File: src/rtl/sensor_frame_aligner.sv
// Ingress aligner: packs three 16-bit sensor word streams into 256-bit vectors and
// presents them together as one frame, force-closing stalled lanes after a timeout.
module sensor_frame_aligner #(
  parameter int unsigned WORD_WIDTH      = 16,
  parameter int unsigned WORDS_PER_FRAME = 16,
  parameter int unsigned TIMEOUT_CYCLES  = 1024,
  parameter int unsigned CNT_W           = 16
) (
  input  logic                                  clk,
  input  logic                                  rst_n,
  input  logic [3*WORD_WIDTH-1:0]               s_data,
  input  logic [2:0]                            s_valid,
  input  logic [2:0]                            s_last,
  output logic [2:0]                            s_ready,
  output logic [WORD_WIDTH*WORDS_PER_FRAME-1:0] out_sensor1_raw,
  output logic [WORD_WIDTH*WORDS_PER_FRAME-1:0] out_sensor2_raw,
  output logic [WORD_WIDTH*WORDS_PER_FRAME-1:0] out_sensor3_raw,
  output logic                                  out_valid,
  input  logic                                  out_ready,
  output logic [2:0]                            out_missing,
  output logic [2:0]                            out_len_err,
  output logic [CNT_W-1:0]                      frame_count
);

  localparam int unsigned LANES = 3;
  localparam int unsigned IDX_W = (WORDS_PER_FRAME > 1) ? $clog2(WORDS_PER_FRAME) : 1;
  localparam int unsigned TMO_W = (TIMEOUT_CYCLES > 1) ? $clog2(TIMEOUT_CYCLES) : 1;
  localparam logic [IDX_W-1:0] LAST_IDX = IDX_W'(WORDS_PER_FRAME - 1);
  localparam logic [TMO_W-1:0] TMO_LAST = TMO_W'(TIMEOUT_CYCLES - 1);

  typedef enum logic {COLLECT = 1'b0, PRESENT = 1'b1} state_t;

  state_t state, state_next;

  logic [LANES-1:0][WORDS_PER_FRAME-1:0][WORD_WIDTH-1:0] vec_q, vec_d;
  logic [LANES-1:0][IDX_W-1:0] idx_q, idx_d;
  logic [LANES-1:0]            done_q, done_d;
  logic [LANES-1:0]            miss_q, miss_d;
  logic [LANES-1:0]            lerr_q, lerr_d;
  logic                        armed_q, armed_d;
  logic [TMO_W-1:0]            tmo_q, tmo_d;
  logic [CNT_W-1:0]            cnt_d;
  logic [LANES-1:0]            ready_d;
  logic                        valid_d;

  logic [LANES-1:0] accept;
  logic             handshake;
  logic             timeout_fire;

  assign accept       = s_valid & s_ready;
  assign handshake    = out_valid & out_ready;
  // Timer only runs once a frame has started; fires while some lane is still open.
  assign timeout_fire = (state == COLLECT) && armed_q && (tmo_q == TMO_LAST) && !(&done_q);

  always_ff @(posedge clk or negedge rst_n) begin
    if (!rst_n) begin
      state <= COLLECT;
    end else begin
      state <= state_next;
    end
  end

  always_comb begin
    state_next = state;
    case (state)
      COLLECT: if ((&done_q) || timeout_fire) state_next = PRESENT;
      PRESENT: if (handshake) state_next = COLLECT;
    endcase
  end

  always_comb begin
    vec_d   = vec_q;
    idx_d   = idx_q;
    done_d  = done_q;
    miss_d  = miss_q;
    lerr_d  = lerr_q;
    armed_d = armed_q;
    tmo_d   = tmo_q;
    cnt_d   = frame_count;
    if (state == PRESENT) begin
      if (handshake) begin
        vec_d   = '0;
        idx_d   = '0;
        done_d  = '0;
        miss_d  = '0;
        lerr_d  = '0;
        armed_d = 1'b0;
        tmo_d   = '0;
        cnt_d   = frame_count + CNT_W'(1);
      end
    end else begin
      if (armed_q) tmo_d = tmo_q + TMO_W'(1);
      if (|accept) armed_d = 1'b1;
      for (int k = 0; k < LANES; k++) begin
        if (accept[k]) begin
          vec_d[k][idx_q[k]] = s_data[k*WORD_WIDTH +: WORD_WIDTH];
          idx_d[k]           = idx_q[k] + IDX_W'(1);
          // Length error when the marker and the word count disagree.
          if (s_last[k] || (idx_q[k] == LAST_IDX)) begin
            done_d[k] = 1'b1;
            lerr_d[k] = s_last[k] != (idx_q[k] == LAST_IDX);
          end
        end
        // A lane finishing on the timeout edge counts as complete, not missing.
        if (timeout_fire && !done_d[k]) begin
          done_d[k] = 1'b1;
          miss_d[k] = 1'b1;
        end
      end
    end
    ready_d = (state_next == COLLECT) ? ~done_d : '0;
    valid_d = (state_next == PRESENT);
  end

  always_ff @(posedge clk or negedge rst_n) begin
    if (!rst_n) begin
      vec_q       <= '0;
      idx_q       <= '0;
      done_q      <= '0;
      miss_q      <= '0;
      lerr_q      <= '0;
      armed_q     <= 1'b0;
      tmo_q       <= '0;
      frame_count <= '0;
      s_ready     <= '0;
      out_valid   <= 1'b0;
    end else begin
      vec_q       <= vec_d;
      idx_q       <= idx_d;
      done_q      <= done_d;
      miss_q      <= miss_d;
      lerr_q      <= lerr_d;
      armed_q     <= armed_d;
      tmo_q       <= tmo_d;
      frame_count <= cnt_d;
      s_ready     <= ready_d;
      out_valid   <= valid_d;
    end
  end

  assign out_sensor1_raw = vec_q[0];
  assign out_sensor2_raw = vec_q[1];
  assign out_sensor3_raw = vec_q[2];
  assign out_missing     = miss_q;
  assign out_len_err     = lerr_q;

endmodule

File: config.mk
export PLATFORM = ihp-sg13g2
export DESIGN_NAME = sensor_frame_aligner
export DESIGN_NICKNAME = d
export VERILOG_FILES = /design/src/rtl/sensor_frame_aligner.sv
export SDC_FILE = /design/constraint.sdc
export NUM_CORES = 1
export LEC_CHECK = 0
export BUFFER_PORTS_ARGS = -buffer_cell sg13g2_buf_2
export CAP_MARGIN = 20
export CORE_AREA = 35 35 374 377
export CTS_BUF_LIST = sg13g2_buf_8
export CTS_CLUSTER_SIZE = 8
export DETAILED_ROUTE_END_ITERATION = 6
export DIE_AREA = 0 0 409 412
export PLACE_DENSITY = 0.85
export SETUP_SLACK_MARGIN = 0.5
export SYNTH_ARGS = -nofsm -noshare
export SYNTH_HDL_FRONTEND = slang
export SYNTH_SLANG_ARGS = --single-unit
File: constraint.sdc
create_clock -name clk -period 3.3 [get_ports clk]
set_input_delay 0 -clock clk [delete_from_list [all_inputs] [get_ports clk]]
set_output_delay 0 -clock clk [all_outputs]
set_load 0.02 [all_outputs]
==> results of run 1 <==
## repair_timing
item / CTS / global route
setup buffers: 0 / 0
endpoints found under the setup margin: 0 / 0
gates resized for setup: 0 / 0
hold buffers: 55 / 3
hold endpoints to repair: 264 / 4
## registers in the layout, indices dropped and copies added (netlist names)
name             flops
idx_q               12
tmo_q               10
out_sensor3_raw    256
out_sensor2_raw    256
out_len_err          3
frame_count         16
s_ready              3
armed_q              1
out_valid            1
out_sensor1_raw    256
out_missing          3
done_q               3
## synthesized netlist by cell type, types with 5 or more instances
cell	count	area [um2]
o21ai_1	486	4410
a21o_1	302	3840
a22oi_1	5	54.2
buf_1	139	1010
nor3_1	293	2660
buf_2	183	1660
nand4_1	10	109
nand2b_1	38	345
nand3_1	379	3440
buf_4	73	1060
nor2_1	46	334
xor2_1	10	145
or3_1	19	241
a21oi_1	16	145
dfrbpq_1	820	40200
nor2b_1	6	54.4
buf_8	27	637
or2_1	11	99.8
inv_1	30	163
a21oi_2	7	102
xnor2_1	19	276
nand2_1	274	1990
nand3b_1	5	63.5
mux2_1	15	272
and2_1	11	99.8
## worst reg2reg max path: cells and delay by family, from the launching register on
| family | cells | stage delay (ns) |
|---|---|---|
| DFF | 1 | 0.24 |
| and+or+nand+nor | 2 | 0.29 |
| AOI/OAI and AO/OA | 1 | 0.05 |
| buffers and inverters | 8 | 1.63 |
## where the power goes
| group | switching [W] | total [W] | internal (W) |
|---|---|---|---|
| sequential | 0.000768 | 0.0167 | 0.0159 |
| combinational | 0.00418 | 0.00612 | 0.00194 |
| clock | 0.00247 | 0.00534 | 0.00287 |
## per-stage QoR
step           std cells  cell area (um2)  hold WS (ns)
2_1_floorplan       3246            63700        0.0728
3_3_place_gp        4205            70900         0.147
3_5_place_dp        4205            70900         0.154
4_1_cts             4392            74800      0.000353
5_1_grt             4395            74900        0.0565
6_report            4395            74900         0.115
## per-layer routing
metal	routed length, um	share of wire	GRT usage	up-vias
Metal1	-	-	-	14100
Metal2	89600	0.47	0.324	15200
Metal3	89200	0.47	0.233	1556
Metal4	11700	0.061	0.00945	89
Metal5	1230	0.0064	0.00206	-
## cells by family after synthesis
logic type | after synthesis | synth area share
compound gates | 818 | 0.135
buf+inv | 454 | 0.0720
xor+xnor | 29 | 0.00661
simple gates | 1110 | 0.152
mux | 15 | 0.00427
flops | 820 | 0.631
## final cells by class
type	count	area [um2]	share of cell area
inverters	31	174	0.00233
clock inverters	3	18.1	0.000242
multi-input cells	1972	18900	0.253
clock buffers	129	3040	0.0406
repair buffers	1440	12500	0.168
flip-flops and latches	820	40200	0.536
## worst max path at each step
stage,endpoint,slack [ns],depth (start not counted)
3_5_place_dp,out_sensor2_raw[120]$_DFFE_PN0P_,1.05,11
5_1_grt,out_sensor3_raw[1]$_DFFE_PN0P_,0.74,7
4_1_cts,out_sensor3_raw[1]$_DFFE_PN0P_,0.96,7
3_3_place_gp,out_sensor2_raw[14]$_DFFE_PN0P_,1.20,12
2_1_floorplan,out_sensor1_raw[103]$_DFFE_PN0P_,2.04,10
6_report,out_sensor2_raw[120]$_DFFE_PN0P_,0.96,11
==> reports/metrics.cfg, run 1 <==
[sta]
slew_violations = 0
finClkSkew_ns = 0.0169
max_freq_ghz = 0.427
tightest_slew_ns = 0.767
fin_ws_ns = 0.959
drv_fanout = 1
rsz0062_at_grt = no
finalSetupViolCount = 0
period_share = 0.709
relSlewSlack = 0.694
finalHoldViolCount = 0
setup_tns_ns = 0
min_period_ns = 2.34

[worst_hold_path]
whs_path_depth = 4
hold_class = in -> reg
whs_endpoint = out_sensor1_raw[255]$_DFFE_PN0P_
hold_start = s_data[15]

[setup_path]
slowest_delay_ns = 0.24
path_cells = buf_1, nand2_2, buf_1, buf_1, buf_1, buf_1, buf_1, buf_1, buf_1, nand3_1, o21ai_1
worstPathRequired_ns = 3.55
path_class = reg -> reg
cp_common_cell = buf_1
critPathLaunch = out_valid$_DFF_PN0_
r2r-end = out_sensor2_raw[120]$_DFFE_PN0P_
worstPathArrival_ns = 2.59
rrSetupSlack_ns = 0.96
endpoint_kind = flip-flop
r2r_cells = 11
crit_family = buffers and inverters
crit_path_max_fanout = 8
critPathLaunchType = flip-flop
worst-path-buf-inv = 8
slowest_stage = dfrbpq_1
r2r-start = out_valid$_DFF_PN0_

[clocking]
clkTransAtPathRegs_ns = 0.03
cts_sinks = 820
cts-root-buf = buf_8
tritoncts = built
tritoncts.num_buffers = 120
cts.path.max_buffers = 3
worstSkewPairLatency_ns = 0.40
cts_max_level = 4

[floorplan]
die_area_um2 = 169000
rows = 89
fp.dieW_um = 409
core_area_um2 = 114000
initial_core_util = 0.559
die_h_um = 412
num_tap_cells = 0
io_pins = 851

[route]
drc_errors = 0
firstDrtPassIters = 7
postRouteAntennaNets = 0
drtIter0Drc = 2801
vias = 31000
via_per_inst = 7.05
wire_per_inst_um = 43.6
drt-total-wl_um = 192000

[power]
power_w = 0.0281
ir_drop_uv = 16400
p_leak_nw = 2990
power.density_nw_per_um2 = 376

[cells_and_area]
final_util = 0.657
final_cell_mix = buf_2, dfrbpq_1, buf_1, o21ai_1, nand3_1
nFillCells = 5140
syn2layout_area_growth_pct = 17.6
finalNetCount = 4442
n_antenna_cell = 0
drive_above_1_share = 0.230
final_common_cell = buf_2

[place]
place_hpwl_um = 152000
portBuffers = 850
gp_congestion = 0.646
post-place-ws_ns = 1.05

[synth]
ys_seq_area_frac = 0.631
synth_nets = 3303
netlist_area_um2 = 63700
ys.flop_type = dfrbpq_1
yosysUniqueCellTypes = 37
avgSynthCellArea_um2 = 19.6
yosys_warnings = 1
synth_cells = 3246
ys_ff_latch = 820

[global_routing]
grt_max_degree = 17
antenna_found_initial = 0
grt_pass1_wl_um = 264000
overflow = 0
grt_pass1_vias = 29800
grtUsageTotal = 0.140

[job]
drv_cap = 0

[outcome]
status = finished with violations
violations = fanout limit

Note: power is estimated with default switching activity, not from simulation.
==> run 2: changes to the inputs <==
- ABC_AREA: not set -> 1
- CORE_AREA: 35 35 374 377 -> 35 35 366 369
- DIE_AREA: 0 0 409 412 -> 0 0 401 404
- clock period: 3.3 -> 2.4 ns (I/O delays scaled with it)
==> reports/metrics.cfg, run 2 <==
[outcome]
status = finished with violations  ; unchanged
violations = fanout limit  ; unchanged

[route]
wl_metal2_um = 88000  ; was 89600 um
wire_per_inst_um = 41.2  ; was 43.6 um
drt-total-wl_um = 184000  ; was 192000 um
vias = 29600  ; was 31000
drc_errors = 0  ; unchanged
via_per_inst = 6.62  ; was 7.05
drtIter0Drc = 2469  ; was 2801
postRouteAntennaNets = 0  ; unchanged
firstDrtPassIters = 5  ; was 7
wl_metal3_um = 82100  ; was 89200 um
wl_metal4_um = 12900  ; was 11700 um

[place]
dp_cells = 4280  ; was 4205
gp_congestion = 0.636  ; was 0.646
place_hpwl_um = 146000  ; was 152000 um
placed_area_um2 = 68400  ; was 70900 um2
portBuffers = 850  ; unchanged

[power]
power_w = 0.0419  ; was 0.0281 W
power.density_nw_per_um2 = 579  ; was 376 nW/um2
p_leak_nw = 2800  ; was 2990 nW
ir_drop_uv = 10500  ; was 16400 uV

[clocking]
cts_max_level = 4  ; unchanged
cts-root-buf = buf_8  ; unchanged
worstSkewPairLatency_ns = 0.40  ; about the same
tritoncts = built  ; unchanged
cts.path.max_buffers = 3  ; unchanged
tritoncts.num_buffers = 120  ; unchanged
clkTransAtPathRegs_ns = 0.03  ; about the same
cts_sinks = 820  ; unchanged

[synth]
yosys_warnings = 1  ; unchanged
synth_nets = 3339  ; was 3303
yosys.area.top_type = dfrbpq_1  ; unchanged
ys_ff_latch = 820  ; unchanged
yosysUniqueCellTypes = 26  ; was 37
netlist_area_um2 = 59800  ; was 63700 um2
yosys-top-cells-area = dfrbpq_1, o21ai_1, nand2_1, inv_1, nor2_1  ; was dfrbpq_1, o21ai_1, a21o_1, nand3_1, nor3_1
synth_commonest_cells = dfrbpq_1, nand2_1, o21ai_1  ; was dfrbpq_1, o21ai_1, nand3_1
yosysMostFrequentCell = dfrbpq_1  ; unchanged
synth_cells = 3282  ; was 3246
ys.flop_type = dfrbpq_1  ; unchanged
avgSynthCellArea_um2 = 18.2  ; was 19.6 um2
ys_seq_area_frac = 0.672  ; was 0.631
synth.top_cell.area_share = 0.672  ; was 0.631

[cells_and_area]
final_cell_mix = buf_2, dfrbpq_1, nand2_1, o21ai_1, buf_1  ; was buf_2, dfrbpq_1, buf_1, o21ai_1, nand3_1
n_antenna_cell = 0  ; unchanged
final_util = 0.666  ; was 0.657
final_common_cell = buf_2  ; unchanged
syn2layout_area_growth_pct = 21.0  ; was 17.6%
finalNetCount = 4520  ; was 4442
fin_cells = 4472  ; was 4395
design_area_um2 = 72400  ; was 74900 um2
drive_above_1_share = 0.227  ; was 0.230

[global_routing]
grtUsageTotal = 0.140  ; about the same
use_metal4 = 0.0110  ; was 0.00945
grt_busiest_layer = Metal2  ; unchanged
overflow = 0  ; unchanged
grtUsagemetal3 = 0.226  ; was 0.233
grt_pass1_vias = 28400  ; was 29800
antenna_found_initial = 0  ; unchanged
grt_max_degree = 17  ; unchanged
grt_pass1_wl_um = 252000  ; was 264000 um
grtUsagemetal2 = 0.332  ; was 0.324

[sta]
slew_violations = 0  ; unchanged
tightest_slew_ns = 0.477  ; was 0.767 ns
finalSetupViolCount = 0  ; unchanged
rsz0062_at_grt = no  ; unchanged
max_freq_ghz = 0.566  ; was 0.427 GHz
period_share = 0.736  ; was 0.709
finalHoldViolCount = 0  ; unchanged
drv_fanout = 1  ; unchanged
finClkSkew_ns = 0.0158  ; was 0.0169 ns
relSlewSlack = 0.810  ; was 0.694
setup_tns_ns = 0  ; unchanged
min_period_ns = 1.77  ; was 2.34 ns

[setup_path]
path_class = reg -> reg  ; unchanged
endpoint_kind = flip-flop  ; unchanged
crit_path_max_fanout = 7  ; was 8
rrSetupSlack_ns = 0.63  ; was 0.96 ns
worstPathArrival_ns = 2.05  ; was 2.59 ns
critPathLaunchType = flip-flop  ; unchanged
worstPathRequired_ns = 2.68  ; was 3.55 ns

[floorplan]
initial_core_util = 0.550  ; was 0.559
die_h_um = 404  ; was 412 um
fp.dieW_um = 401  ; was 409 um
num_tap_cells = 0  ; unchanged
io_pins = 851  ; unchanged
rows = 87  ; was 89
core_area_um2 = 109000  ; was 114000 um2
die_area_um2 = 162000  ; was 169000 um2

[worst_hold_path]
hold_class = in -> async  ; was in -> reg

[job]
drv_cap = 0  ; unchanged

## run 2: kinds of logic (layout without fill, tap and decap cells)
group / Yosys count / count (layout) / synth area share
AOI/OAI and AO/OA: 851 / 851 / 0.131
xor gates and xnor gates: 10 / 10 / 0.00243
buffers and inverters: 546 / 1736 / 0.0628
DFF: 820 / 820 / 0.672
and+or+nand+nor: 1055 / 1055 / 0.132
## run 2: stage by stage
step,setup WS (ns),hold WS [ns]
final,0.633,0.0507
after global routing,0.469,0.0107
after CTS,0.541,0.0135
after detailed placement,0.561,0.191
after global placement,0.559,0.197
after floorplan,0.962,0.0792
## run 2: critical path: stages, from the launching register on
cell      delay [ns]
dfrbpq_1        0.26
nand2_2         0.13
inv_8           0.05
buf_2           0.14
nand4_1         0.15
buf_2           0.13
nor3_2          0.14
nand3_1         0.22
nor3_2          0.19
nand3_1         0.12
xnor2_1         0.11
## run 2: final timing paths
path	startpoint	endpoint	depth (start not counted)
worst max-delay path	out_valid$_DFF_PN0_	frame_count[15]$_DFFE_PN0P_	10
worst min-delay path	rst_n	out_sensor2_raw[244]$_DFFE_PN0P_	2
worst max register to register	out_valid$_DFF_PN0_	frame_count[15]$_DFFE_PN0P_	10
worst min register to register	frame_count[15]$_DFFE_PN0P_	frame_count[15]$_DFFE_PN0P_	1
max in group asynchronous	rst_n	out_sensor2_raw[59]$_DFFE_PN0P_	5
min in group clk	s_valid[2]	out_missing[2]$_DFFE_PN0P_	6
## run 2: routing by layer
| layer | vias up | share of wire |
|---|---|---|
| Metal1 | 13600 | - |
| Metal2 | 14500 | 0.48 |
| Metal3 | 1516 | 0.45 |
| Metal4 | 63 | 0.070 |
| Metal5 | - | 0.0058 |
## run 2: cell type report
class,count,area [um2]
clock inverters,2,14.5
repair buffers,1313,11700
flip-flops and latches,820,40200
clock buffers,129,3040
inverters,292,1610
multi-input cells,1916,15900
fillers,4853,36400
## run 2: repair_timing
action	4_1_cts	5_1_grt
endpoints found under the setup margin	0	131
hold buffers	54	1
resized for setup	0	9
setup buffers	0	6
hold endpoints to repair	230	1
## run 2: report_power, final
| group | internal [W] | total, W | switching [W] |
|---|---|---|---|
| logic | 0.00303 | 0.0102 | 0.00722 |
| clock network | 0.00395 | 0.00731 | 0.00336 |
| registers | 0.0231 | 0.0244 | 0.00129 |
==> run 3: changes to the inputs <==
- ABC_AREA: 1 -> 0
- CORE_AREA: 35 35 366 369 -> 35 35 393 396
- DIE_AREA: 0 0 401 404 -> 0 0 428 431
- PLACE_DENSITY: 0.85 -> 0.8
- clock period: 2.4 -> 1.5 ns (I/O delays scaled with it)
==> reports/metrics.cfg, run 3 (synthesized netlist as in run 1, its figures left out) <==
[floorplan]
die_area_um2 = 184000  ; was 162000 um2
die_h_um = 431  ; was 404 um
io_pins = 851  ; unchanged
initial_core_util = 0.501  ; was 0.550
core_area_um2 = 127000  ; was 109000 um2
fp.dieW_um = 428  ; was 401 um
num_tap_cells = 0  ; unchanged
rows = 94  ; was 87

[place]
post-place-ws_ns = -0.124  ; was 0.561 ns
portBuffers = 850  ; unchanged
gp_congestion = 0.632  ; was 0.636
placed_area_um2 = 74800  ; was 68400 um2
place_hpwl_um = 160000  ; was 146000 um
dp_cells = 4374  ; was 4280

[setup_path]
crit_path_max_fanout = 7  ; unchanged
cp_common_cell = buf_8
worst-path-buf-inv = 6  ; was 3
critPathLaunchType = flip-flop  ; unchanged
r2r_cells = 10  ; unchanged
slowest_stage = o21ai_1  ; was dfrbpq_1
worstPathRequired_ns = 1.73  ; was 2.68 ns
path_cells = buf_8, nand2_2, buf_8, buf_16, buf_1, a21oi_2, nand2_2, buf_8, buf_8, o21ai_1  ; was nand2_2, inv_8, buf_2, nand4_1, buf_2, nor3_2, nand3_1, nor3_2, nand3_1, xnor2_1
crit_family = buffers and inverters  ; was simple AND/OR/NAND/NOR gates
rrSetupSlack_ns = 0.02  ; was 0.63 ns
worstPathArrival_ns = 1.71  ; was 2.05 ns
slowest_delay_ns = 0.20  ; was 0.26 ns
path_class = reg -> reg  ; unchanged
r2r-end = out_sensor3_raw[125]$_DFFE_PN0P_  ; was frame_count[15]$_DFFE_PN0P_
endpoint_kind = flip-flop  ; unchanged
r2r-start = out_valid$_DFF_PN0_  ; unchanged

[sta]
relSlewSlack = 0.867  ; was 0.810
max_freq_ghz = 0.676  ; was 0.566 GHz
finalHoldViolCount = 0  ; unchanged
drv_fanout = 1  ; unchanged
period_share = 0.986  ; was 0.736
slew_violations = 0  ; unchanged
tightest_slew_ns = 0.334  ; was 0.477 ns
finClkSkew_ns = 0.0335  ; was 0.0158 ns
finalSetupViolCount = 0  ; unchanged
min_period_ns = 1.48  ; was 1.77 ns
rsz0062_at_grt = yes  ; was no
fin_ws_ns = 0.0213  ; was 0.633 ns

[power]
p_leak_nw = 3320  ; was 2800 nW
ir_drop_uv = 28600  ; was 10500 uV
power.density_nw_per_um2 = 776  ; was 579 nW/um2

[route]
vias = 35600  ; was 29600
drtIter0Drc = 3382  ; was 2469
drc_errors = 0  ; unchanged
firstDrtPassIters = 5  ; unchanged
wire_per_inst_um = 48.9  ; was 41.2 um
via_per_inst = 7.40  ; was 6.62
postRouteAntennaNets = 0  ; unchanged
drt-total-wl_um = 235000  ; was 184000 um

[worst_hold_path]
hold_class = in -> reg  ; was in -> async
whs_endpoint = out_len_err[1]$_DFFE_PN0P_
hold_start = out_ready
whs_path_depth = 3

[job]
drv_cap = 0  ; unchanged

[clocking]
cts_sinks = 820  ; unchanged
cts.path.max_buffers = 3  ; unchanged
clkTransAtPathRegs_ns = 0.03  ; about the same
cts-root-buf = buf_8  ; unchanged
tritoncts.num_buffers = 120  ; unchanged
tritoncts = built  ; unchanged
cts_max_level = 4  ; unchanged
worstSkewPairLatency_ns = 0.42  ; was 0.40 ns

[cells_and_area]
final_common_cell = buf_2  ; unchanged
n_antenna_cell = 0  ; unchanged
design_area_um2 = 89700  ; was 72400 um2
syn2layout_area_growth_pct = 40.8  ; was 21.0%
nFillCells = 4674  ; was 4853
drive_above_1_share = 0.427  ; was 0.227
fin_cells = 4815  ; was 4472
final_cell_mix = buf_2, dfrbpq_1, o21ai_1, nand3_1, buf_1  ; was buf_2, dfrbpq_1, nand2_1, o21ai_1, buf_1
finalNetCount = 4863  ; was 4520

[global_routing]
grt_max_degree = 17  ; unchanged
antenna_found_initial = 0  ; unchanged
overflow = 0  ; unchanged
grtUsageTotal = 0.135  ; was 0.140
grt_pass1_wl_um = 279000  ; was 252000 um
grt_pass1_vias = 31100  ; was 28400

[outcome]
status = finished with violations  ; unchanged
violations = fanout limit  ; unchanged

## run 3: changes by cell type in the layout (fill, tap and decap cells not counted), moves of 148 or more
cell     delta
a21o_1    +259
buf_8     +231
inv_1     -256
nand2_1   -664
nand2_2   +148
nand3_1   +354
nor3_2    +240
o21ai_1   -268
## run 3: power breakdown
| group | switching (W) | internal (W) |
|---|---|---|
| clock network | 0.00580 | 0.00637 |
| logic | 0.0116 | 0.00903 |
| registers | 0.00178 | 0.0350 |
## run 3: area by class of cell
class | instances | area [um2] | share of cell area
flip-flops and latches | 820 | 40200 | 0.448
repair buffers | 1861 | 24700 | 0.276
multi-input cells | 1972 | 21500 | 0.240
clock buffers | 130 | 3070 | 0.0342
inverters | 31 | 181 | 0.00202
clock inverters | 1 | 5.44 | 0.0000607
## run 3: worst max-delay path by stage
stage	from	endpoint	slack (ns)	cells after the start
floorplan	out_valid$_DFF_PN0_	out_sensor1_raw[103]$_DFFE_PN0P_	0.29	10
global placement	out_valid$_DFF_PN0_	out_sensor2_raw[88]$_DFFE_PN0P_	0.11	8
detailed placement	out_valid$_DFF_PN0_	out_sensor1_raw[54]$_DFFE_PN0P_	-0.12	11
CTS	out_valid$_DFF_PN0_	out_sensor3_raw[150]$_DFFE_PN0P_	0.22	9
global route	out_valid$_DFF_PN0_	out_sensor3_raw[125]$_DFFE_PN0P_	0.04	10
finish	out_valid$_DFF_PN0_	out_sensor3_raw[125]$_DFFE_PN0P_	0.02	10
## run 3: metal layers
layer	up-vias	part of all wire	wire [um]	track usage
Metal2	17900	0.46	109000	0.310
Metal4	107	0.097	22900	0.0102
Metal3	2621	0.43	102000	0.228
Metal5	-	0.0063	1480	0.00135
Metal1	15000	-	-	-
## run 3: through the flow
| stage | TNS [ns] | power (W) | hold slack (ns) | util |
|---|---|---|---|---|
| 2_1_floorplan | 0 | 0.0454 | 0.0728 | - |
| 3_3_place_gp | 0 | 0.0511 | 0.159 | 0.588 |
| 3_5_place_dp | -0.527 | 0.0515 | 0.163 | 0.589 |
| 4_1_cts | 0 | 0.0640 | -0.0833 | 0.635 |
| 5_1_grt | 0 | 0.0712 | 0.0251 | 0.706 |
| 6_report | 0 | 0.0696 | 0.0555 | 0.706 |
## run 3: repair_timing
action | in CTS | in global routing
pin swaps | 32 | 256
hold buffers | 52 | 3
setup endpoints to repair | 813 | 817
setup buffers | 51 | 204
gates resized for setup | 291 | 869
endpoints found under the hold margin | 264 | 8
## run 3: worst register-to-register path, stage delays in order (launching register included)
cell	delay, ns
dfrbpq_2	0.19
buf_8	0.09
nand2_2	0.13
buf_8	0.12
buf_16	0.08
buf_1	0.08
a21oi_2	0.14
nand2_2	0.09
buf_8	0.11
buf_8	0.08
o21ai_1	0.20
